$ cat config.mk
export PLATFORM = ihp-sg13g2
export DESIGN_NAME = uart_paket_tx
export DESIGN_NICKNAME = d
export VERILOG_FILES = /design/src/rtl/uart_paket_tx.sv
export SDC_FILE = /design/constraint.sdc
export NUM_CORES = 1
export LEC_CHECK = 0
export BUFFER_PORTS_ARGS = -buffer_cell sg13g2_buf_2
export CORE_MARGIN = 20
export CORE_UTILIZATION = 60
export CTS_CLUSTER_DIAMETER = 60
export CTS_CLUSTER_SIZE = 5
export DETAILED_ROUTE_END_ITERATION = 8
export PLACE_DENSITY = 0.83
export REMOVE_ABC_BUFFERS = 1
export SLEW_MARGIN = 10
export SYNTH_ARGS = -nofsm -noshare
export SYNTH_HDL_FRONTEND = slang
export SYNTH_SLANG_ARGS = --single-unit
$ cat constraint.sdc
create_clock -name clk -period 3.6 [get_ports clk]
set_input_delay 0.54 -clock clk [delete_from_list [all_inputs] [get_ports clk]]
set_output_delay 0.54 -clock clk [all_outputs]
set_load 0.1 [all_outputs]
$ cat src/rtl/uart_paket_tx.sv
// -----------------------------------------------------------------------------
// uart_paket_tx
//
// Serial packet transmitter. On an accepted start request it latches a 128-bit
// payload and sends a 20-byte frame over one 8N1 UART line:
//   header[15:8], header[7:0], payload bytes MSB-first, sum[15:8], sum[7:0]
// where sum is the 16-bit wrap-around sum of the 16 payload bytes.
//
// Ports:
//   clk      - system clock, everything on the rising edge
//   rst      - synchronous active-high reset, aborts a frame immediately
//   send     - start request, honoured only while idle
//   data_in  - 128-bit payload, sampled in the cycle send is accepted
//   data_out - serial line, idle high, registered
//   busy     - high while a frame is in progress, registered
//   done     - one-cycle pulse when the last stop bit of a frame completes
// -----------------------------------------------------------------------------
module uart_paket_tx #(
  parameter int unsigned clk_freq  = 100_000_000,
  parameter int unsigned baud_rate = 115_200,
  parameter logic [15:0] baslik    = 16'hA55A
) (
  input  logic         clk,
  input  logic         rst,
  input  logic         send,
  input  logic [127:0] data_in,
  output logic         data_out,
  output logic         busy,
  output logic         done
);

  localparam int unsigned clks_per_bit = clk_freq / baud_rate;
  localparam int unsigned cnt_w        = (clks_per_bit > 1) ? $clog2(clks_per_bit) : 1;
  localparam logic [cnt_w-1:0] baud_last = cnt_w'(clks_per_bit - 1);
  localparam logic [4:0]       last_byte = 5'd19;

  typedef enum logic [1:0] {
    IDLE,
    START,
    DATA,
    STOP
  } state_t;

  state_t             state_q, state_d;
  logic [cnt_w-1:0]   baud_cnt_q, baud_cnt_d;
  logic [2:0]         bit_idx_q, bit_idx_d;
  logic [4:0]         byte_idx_q, byte_idx_d;
  logic [127:0]       payload_q, payload_d;
  logic [7:0]         shift_q, shift_d;
  logic               data_out_q, data_out_d;
  logic               busy_q, busy_d;
  logic               done_q, done_d;
  logic [15:0]        sum_w;

  // Wrap-around sum of the 16 zero-extended payload bytes.
  function automatic logic [15:0] payload_sum(input logic [127:0] p);
    logic [15:0] acc;
    acc = '0;
    for (int i = 0; i < 16; i++) begin
      acc = acc + {8'h00, p[8*i +: 8]};
    end
    return acc;
  endfunction

  // Byte number idx of the frame (idx 0 is loaded directly on acceptance).
  function automatic logic [7:0] frame_byte(input logic [4:0]   idx,
                                            input logic [127:0] p,
                                            input logic [15:0]  s);
    logic [7:0] b;
    b = baslik[15:8];
    if (idx == 5'd1) b = baslik[7:0];
    for (int i = 0; i < 16; i++) begin
      if (idx == 5'(i + 2)) b = p[127 - 8*i -: 8];
    end
    if (idx == 5'd18) b = s[15:8];
    if (idx == 5'd19) b = s[7:0];
    return b;
  endfunction

  assign sum_w = payload_sum(payload_q);

  // Next-state logic. Output values are computed for the state being entered
  // so the registered outputs change on the same edge as the state.
  always_comb begin
    state_d    = state_q;
    baud_cnt_d = baud_cnt_q;
    bit_idx_d  = bit_idx_q;
    byte_idx_d = byte_idx_q;
    payload_d  = payload_q;
    shift_d    = shift_q;
    data_out_d = data_out_q;
    busy_d     = busy_q;
    done_d     = 1'b0;

    case (state_q)
      IDLE: begin
        data_out_d = 1'b1;
        busy_d     = 1'b0;
        baud_cnt_d = '0;
        bit_idx_d  = '0;
        byte_idx_d = '0;
        if (send) begin
          payload_d  = data_in;
          shift_d    = baslik[15:8];
          state_d    = START;
          data_out_d = 1'b0;
          busy_d     = 1'b1;
        end
      end

      START: begin
        if (baud_cnt_q == baud_last) begin
          baud_cnt_d = '0;
          bit_idx_d  = '0;
          state_d    = DATA;
          data_out_d = shift_q[0];
        end else begin
          baud_cnt_d = baud_cnt_q + cnt_w'(1);
        end
      end

      DATA: begin
        if (baud_cnt_q == baud_last) begin
          baud_cnt_d = '0;
          if (bit_idx_q == 3'd7) begin
            state_d    = STOP;
            data_out_d = 1'b1;
          end else begin
            bit_idx_d  = bit_idx_q + 3'd1;
            data_out_d = shift_q[bit_idx_q + 3'd1];
          end
        end else begin
          baud_cnt_d = baud_cnt_q + cnt_w'(1);
        end
      end

      STOP: begin
        if (baud_cnt_q == baud_last) begin
          baud_cnt_d = '0;
          if (byte_idx_q < last_byte) begin
            // Back-to-back bytes: next start bit follows the stop bit directly.
            byte_idx_d = byte_idx_q + 5'd1;
            shift_d    = frame_byte(byte_idx_q + 5'd1, payload_q, sum_w);
            state_d    = START;
            data_out_d = 1'b0;
          end else begin
            // Byte index stays at its final value until IDLE clears it.
            done_d     = 1'b1;
            busy_d     = 1'b0;
            data_out_d = 1'b1;
            state_d    = IDLE;
          end
        end else begin
          baud_cnt_d = baud_cnt_q + cnt_w'(1);
        end
      end

      default: begin
        state_d    = IDLE;
        data_out_d = 1'b1;
        busy_d     = 1'b0;
      end
    endcase
  end

  // State and output registers; reset drops any frame in flight.
  always_ff @(posedge clk) begin
    if (rst) begin
      state_q    <= IDLE;
      baud_cnt_q <= '0;
      bit_idx_q  <= '0;
      byte_idx_q <= '0;
      payload_q  <= '0;
      shift_q    <= '0;
      data_out_q <= 1'b1;
      busy_q     <= 1'b0;
      done_q     <= 1'b0;
    end else begin
      state_q    <= state_d;
      baud_cnt_q <= baud_cnt_d;
      bit_idx_q  <= bit_idx_d;
      byte_idx_q <= byte_idx_d;
      payload_q  <= payload_d;
      shift_q    <= shift_d;
      data_out_q <= data_out_d;
      busy_q     <= busy_d;
      done_q     <= done_d;
    end
  end

  assign data_out = data_out_q;
  assign busy     = busy_q;
  assign done     = done_q;

endmodule

==> results of run 1 <==
power by group:
group	switching [mW]	internal, mW
logic	1.36	0.913
registers	0.0879	2.51
clock network	0.615	1.32
total	2.06	4.74
cell type report:
| cell class | instances | area [µm²] | area share |
|---|---|---|---|
| flip-flops and latches | 159 | 7790 | 0.286 |
| repair buffers | 234 | 1940 | 0.0713 |
| inverters | 38 | 207 | 0.00759 |
| tie cells | 159 | 1150 | 0.0424 |
| clock inverters | 1 | 5.44 | 0.000200 |
| clock buffers | 49 | 1500 | 0.0552 |
| multi-input cells | 1502 | 14600 | 0.537 |
critical path: cells and delay by family, from the launching register on:
family / cells / cell delay, ps
AOI/OAI and AO/OA: 10 / 1600
buffers and inverters: 1 / 160
DFF: 1 / 220
muxes: 1 / 190
and+or+nand+nor: 7 / 1120
routing by layer:
layer | vias to the layer above | routed length (µm)
Metal1 | 6877 | -
Metal2 | 5936 | 26200
Metal3 | 640 | 23300
Metal4 | 8 | 4550
Metal5 | - | 24
layout by cell type, fill, tap and decap left out:
| cell type | Yosys | layout |
|---|---|---|
| a21o_1 | 36 | 36 |
| nor2_2 | 2 | 2 |
| inv_1 | 38 | 39 |
| or3_1 | 21 | 21 |
| nand2_2 | 3 | 3 |
| a22oi_1 | 69 | 69 |
| buf_16 | 0 | 16 |
| nor4_1 | 14 | 14 |
| xnor2_1 | 158 | 158 |
| nor2_1 | 143 | 143 |
| buf_2 | 54 | 135 |
| buf_8 | 13 | 33 |
| nand4_1 | 38 | 38 |
| and2_1 | 29 | 29 |
| nand3b_1 | 5 | 5 |
| nor3_1 | 45 | 45 |
| or4_1 | 5 | 5 |
| a21oi_2 | 6 | 6 |
| and3_1 | 7 | 7 |
| or3_2 | 1 | 1 |
| and4_1 | 17 | 17 |
| mux2_1 | 7 | 7 |
| o21ai_1 | 143 | 143 |
| dfrbpq_1 | 159 | 159 |
| xor2_1 | 45 | 45 |
| mux4_1 | 1 | 1 |
| or2_1 | 23 | 23 |
| a221oi_1 | 19 | 19 |
| a21oi_1 | 225 | 225 |
| nor2b_1 | 8 | 8 |
| buf_1 | 198 | 99 |
| nand2_1 | 367 | 367 |
| nand3_1 | 35 | 35 |
| tiehi | 1 | 159 |
| nand2b_1 | 30 | 30 |
registers in the layout (all words and copies together) (netlist names), 2 cells and up:
register    cells
baud_cnt_q     10
bit_idx_q       3
byte_idx_q      5
payload_q     128
shift_q         8
state_q         2
through the flow:
step                      utilization  TNS, ps
final                           0.668        0
after global routing            0.668    -21.6
after detailed placement        0.630        0
after CTS                       0.667        0
after global placement          0.630        0
after floorplan                     -        0
cell families (layout without fill, tap and decap cells):
| logic type | after synthesis | in the layout | share of synthesized area |
|---|---|---|---|
| compound gates | 498 | 498 | 0.196 |
| xor+xnor | 203 | 203 | 0.118 |
| buf+inv | 311 | 322 | 0.102 |
| flops | 159 | 159 | 0.312 |
| mux | 8 | 8 | 0.00661 |
| other cells | 1 | 159 | 0.000290 |
| simple gates | 793 | 793 | 0.265 |
worst paths after layout:
check / start / end / slack [ps] / depth (start not counted)
hold / removal: baud_cnt_q[0] / baud_cnt_q[0] / 270 / 1
setup / recovery: payload_q[32] / shift_q[1] / 190 / 19
hold reg to reg: baud_cnt_q[0] / baud_cnt_q[0] / 270 / 1
setup reg to reg: payload_q[32] / shift_q[1] / 190 / 19
what timing repair did:
item,4_1_cts,5_1_grt
endpoints found under the setup margin,0,5
setup buffers,0,6
hold endpoints to repair,0,0
==> run_results.csv, run 1 <==
group,metric,value,unit
outcome,status,"complete, but fails checks",
outcome,violations,"fanout limit",
route,drc,0,
setup_path,critPathSlowestCell,"nand3_1",
setup_path,crit_top_cell,"o21ai_1",
pwr,peakVddDrop,0.00809,V
final_layout,antenna_cells,0,
global_routing,gr-total-overflow,0,
global_routing,antenna_found_initial,0,
setup_path,crit_path_end_kind,"flip-flop",
route,ant_nets,0,
floorplan,ios,134,
timing,period_needed,3410,ps
synthesis,synth-warning-count,1,
route,drt_iter0_drc,971,
job,cap_violations,0,
setup_path,worst_setup_path_start_kind,"flip-flop",
floorplan,die-area,59600,µm²
clock_tree,numCtsBuffers,49,
timing,max_freq,293,MHz
route,num_vias,13461,
synthesis,ys_types,35,
timing,report.final.slew_viol_count,0,
placed_design,place_area,25700,µm²
timing,hold_violations,0,
setup_path,crit_arrival,3660,ps
synthesis,yosys.area.top_type,"dfrbpq_1",
setup_path,required,3850,ps
clock_tree,clkSlewWorstSetupHoldPaths,30,ps
synthesis,synth_seq_cells,159,
synthesis,avgSynthCellArea,12.7,µm²
timing,whs,272,ps
clock_tree,clockBufferDepth,3,
floorplan,die_y,244,µm
final_layout,drive_above_1_share,0.0915,
synthesis,synth.most_common_cell,"nand2_1",
global_routing,grt_busiest_layer,"Metal2",
synthesis,synth_top_area_share,0.312,
pwr,total_power,6.80,mW
placed_design,io_buffers,133,
final_layout,fin_nets,2274,
synthesis,netlist_top_cells_count,"367 x nand2_1, 225 x a21oi_1, 198 x buf_1",
global_routing,grt_use_total,0.119,
timing,worst_slack,192,ps
floorplan,n_tap_cell,0,
timing,setup_viol,0,
route,drtPass1Iterations,5,
clock_tree,clockRootBuffer,"buf_8",
setup_path,critPathMaxStageDelay,250,ps
clock_tree,clock_latency,380,ps
route,wl,54100,µm
clock_tree,ctsHoldBuffers,0,
setup_path,path_cells,"o21ai_1 > a22oi_1 > o21ai_1 > nand3_1 > o21ai_1 > a21oi_2 > o21ai_1 > a21oi_1 > or4_1 > a22oi_1 > buf_1 > nand2_1 > nand3b_1 > nand4_1 > nand4_1 > nand4_1 > o21ai_1 > mux2_1 > a21oi_2",
route,via_per_inst,6.28,
final_layout,fin_area,27200,µm²
clock_tree,postCtsResizedCells,0,
synthesis,ys.flop_type,"dfrbpq_1",
clock_tree,cts_tree,"built",
setup_path,crit_fanout,6,
placed_design,dp_slack,253,ps
timing,drv_fanout,1,
synthesis,synth-seq-area-share,0.312,
synthesis,synthCells,1973,
floorplan,rows,53,
floorplan,start_util,0.613,
clock_tree,htree_levels,5,
setup_path,crit_type,"flip-flop to flip-flop",
placed_design,gp_congestion,0.531,
synthesis,syn_area,25000,µm²
global_routing,grt_max_degree,17,
final_layout,final_cell_count_no_fill,2142,
timing,slew_headroom,0.686,
global_routing,grtUsagemetal2,0.292,
timing,finClkSkew,10.1,ps
clock_tree,cts_sinks,159,
placed_design,place_hpwl,43200,µm
pwr,power.leakage,973,nW
placed_design,dp.cells,2086,
pwr,powerDensity,250,nW/µm²
timing,worst_pin_slew,786,ps
global_routing,grt_use_metal4,0.00954,
floorplan,core,40800,µm²
timing,finalCritPeriodShare,0.947,
synthesis,synthTopCellsByArea,"dfrbpq_1 31%, nand2_1 11%, xnor2_1 9.2%",
global_routing,grt_pass1_vias,12858,
global_routing,metal3_usage,0.186,
worst_hold_path,holdCritPathClass,"flip-flop to flip-flop",
route,avgRoutedWirePerCell,25.3,µm
final_layout,fillers,2122,
global_routing,grt_pass1_wl,82800,µm
final_layout,syn2layout_area_growth,9.00,%
floorplan,dieWidth,244,µm
Power figures use the tool's default switching activity.
==> run 2, diff against run 1 <==
--- a/config.mk
+++ b/config.mk
@@ -5,13 +5,14 @@
 export SDC_FILE = /design/constraint.sdc
 export NUM_CORES = 1
 export LEC_CHECK = 0
+export ABC_AREA = 1
 export BUFFER_PORTS_ARGS = -buffer_cell sg13g2_buf_2
 export CORE_MARGIN = 20
 export CORE_UTILIZATION = 60
 export CTS_CLUSTER_DIAMETER = 60
 export CTS_CLUSTER_SIZE = 5
 export DETAILED_ROUTE_END_ITERATION = 8
-export PLACE_DENSITY = 0.83
+export PLACE_DENSITY = 0.84
 export REMOVE_ABC_BUFFERS = 1
 export SLEW_MARGIN = 10
 export SYNTH_ARGS = -nofsm -noshare
==> run 2 against run 1 <==
  * The run still ends with fanout limit unresolved
  * Die area shrank 13%
  * Routed wire length shrank 11%
  * Non-clock buffer count down 23
  * Setup slack gained 130 ps
  * Critical path depth grew 9
  * Clock power about the same
  * Power is 37% higher
  * Cell count is 5.6% lower
  * Maximum frequency is 3.9% higher
==> run_results.csv, run 2 <==
group,metric,value,unit
timing,drv_fanout,1,
setup_path,rr_worst_depth,28,
placed_design,gp_congestion,0.545,
global_routing,gr-total-overflow,0,
pwr,peakVddDrop,0.0201,V
floorplan,dieWidth,227,µm
route,via_per_inst,5.85,
setup_path,crit_type,"flip-flop to flip-flop",
synthesis,synth_top_area_share,0.371,
setup_path,critPathMaxStageDelay,220,ps
floorplan,die_y,227,µm
setup_path,crit_fanout,4,
route,wl,48100,µm
timing,period_needed,3280,ps
final_layout,syn2layout_area_growth,19.0,%
final_layout,fin_util,0.737,
placed_design,dp.cells,1972,
setup_path,crit_path_end_kind,"flip-flop",
pwr,seq_power_share,0.286,
route,drtPass1Iterations,4,
placed_design,io_buffers,133,
setup_path,crit_top_cell,"nand2_2",
route,ant_nets,0,
floorplan,rows,48,
synthesis,syn_area,21000,µm²
synthesis,synth-seq-area-share,0.371,
route,drc,0,
clock_tree,cts_sinks,159,
synthesis,netlist_top_cells_count,"252 x nand2_1, 230 x inv_1, 226 x a21oi_1",
synthesis,synth.most_common_cell,"nand2_1",
clock_tree,clock_latency,370,ps
synthesis,synthCells,1657,
final_layout,fin_nets,2154,
setup_path,critPathTopFamily,"XOR/XNOR gates",
clock_tree,postCtsResizedCells,0,
timing,finClkSkew,4.18,ps
clock_tree,clockBufferDepth,3,
final_layout,drive_above_1_share,0.108,
synthesis,synth-warning-count,1,
setup_path,required,3840,ps
clock_tree,ctsHoldBuffers,0,
route,drt_iter0_drc,664,
global_routing,grt_pass1_vias,11439,
synthesis,ys.flop_type,"dfrbpq_1",
global_routing,antenna_found_initial,0,
pwr,combPwrFrac,0.505,
pwr,powerDensity,372,nW/µm²
final_layout,final_cell_count_no_fill,2022,
setup_path,critPathLaunch,"payload_q[12]",
route,num_vias,11836,
timing,hold_violations,0,
setup_path,path_buf_inv,1,
pwr,internal-power,5.87,mW
setup_path,r2r_setup_slack,320,ps
timing,finalCritPeriodShare,0.911,
placed_design,place_hpwl,38800,µm
synthesis,ys_types,30,
timing,slew_headroom,0.667,
setup_path,r2r-end,"shift_q[3]",
final_layout,antenna_cells,0,
synthesis,yosys.area.top_type,"dfrbpq_1",
setup_path,crit_arrival,3520,ps
worst_hold_path,whs_endpoint,"baud_cnt_q[0]",
floorplan,n_tap_cell,0,
floorplan,die-area,51600,µm²
floorplan,core,33900,µm²
final_layout,largestRegisters,"payload_q x128, baud_cnt_q x10, shift_q x8",
timing,rsz0062_at_grt,"no",
worst_hold_path,hold_depth,1,
setup_path,worst_setup_path_start_kind,"flip-flop",
final_layout,final_cell_mix,"252 x nand2_1, 231 x inv_1, 226 x a21oi_1",
setup_path,r2r_start,"payload_q[12]",
pwr,switching_share,0.368,
outcome,status,"complete, but fails checks",
final_layout,largest_reg_flops,128,
final_layout,layout_commonest_cell,"nand2_1",
timing,report.final.slew_viol_count,0,
global_routing,grt_pass1_wl,74100,µm
clock_tree,cts_setup_buffers,0,
clock_tree,htree_levels,5,
global_routing,grt_use_total,0.124,
synthesis,avgSynthCellArea,12.7,µm²
clock_tree,clockRootBuffer,"buf_8",
floorplan,start_util,0.620,
timing,max_freq,305,MHz
clock_tree,clkSlewWorstSetupHoldPaths,30,ps
timing,setup_viol,0,
pwr,p_sw,3.42,mW
route,avgRoutedWirePerCell,23.8,µm
clock_tree,cts_tree,"built",
clock_tree,numCtsBuffers,49,
worst_hold_path,holdCritPathClass,"flip-flop to flip-flop",
floorplan,ios,134,
synthesis,synth_seq_cells,159,
pwr,total_power,9.29,mW
job,cap_violations,0,
final_layout,largest-register,"payload_q",
setup_path,critPathSlowestCell,"dfrbpq_1",
pwr,power.leakage,696,nW
timing,finalSetupTns,0,ps
synthesis,synthTopCellsByArea,"dfrbpq_1 37%, a21oi_1 9.8%, nand2_1 8.7%",
worst_hold_path,hold_start,"baud_cnt_q[0]",
pwr,p_clk_frac,0.209,
global_routing,grt_max_degree,17,
outcome,violations,"fanout limit",
timing,worst_pin_slew,834,ps
-- run 2: metal layers --
metal   track usage  up-vias  wire length (µm)
Metal1            -     6115                 -
Metal2        0.313     5233             24200
Metal3        0.193      478             20800
Metal4      0.00351       10              3050
Metal5            0        -                86
-- run 2: how the worst max path moves through the flow --
| stage | endpoint | slack [ps] | cells past startpoint |
|---|---|---|---|
| 2_1_floorplan | payload_q[0] | -1020 | 3 |
| 3_3_place_gp | shift_q[3] | 630 | 30 |
| 3_5_place_dp | shift_q[3] | 500 | 27 |
| 4_1_cts | shift_q[3] | 390 | 27 |
| 5_1_grt | shift_q[3] | 60 | 33 |
| 6_report | shift_q[3] | 320 | 28 |
-- run 2: cell type report --
type,count,area (µm²)
multi-input combinational,1208,11500
fill,1654,8900
sequential,159,7790
timing repair buffer,211,1770
clock buffer,49,1500
inverter,235,1290
tie,159,1150
clock inverter,1,5.44
-- run 2: cell families after synthesis --
family          synth area share
buf+inv                   0.0827
compound gates             0.200
simple gates               0.236
other cells             0.000346
flops                      0.371
xor+xnor                   0.110
-- run 2: worst register-to-register path: cells and delay by family, from the launching register on --
kind,cells,stage delay [ps]
XOR/XNOR,10,1690
AND/OR/NAND/NOR,13,700
AO/OA/AOI/OAI,4,470
flip-flops,1,220
buffers and inverters,1,70
-- run 2: through the flow --
step	hold slack, ps	instance area (µm²)	setup WS, ps
detailed placement	263	23500	502
floorplan	246	21700	-1020
finish	270	25000	321
global route	292	25000	57.2
global placement	255	23500	632
CTS	271	25000	386
-- run 2: power by group through the flow --
stage	sequential [mW]	combinational [mW]	clock [mW]
2_1_floorplan	2.66	3.95	0
3_3_place_gp	2.67	4.37	0
3_5_place_dp	2.67	4.55	0
4_1_cts	2.65	4.58	1.95
5_1_grt	2.67	5.14	2.03
6_report	2.66	4.70	1.94
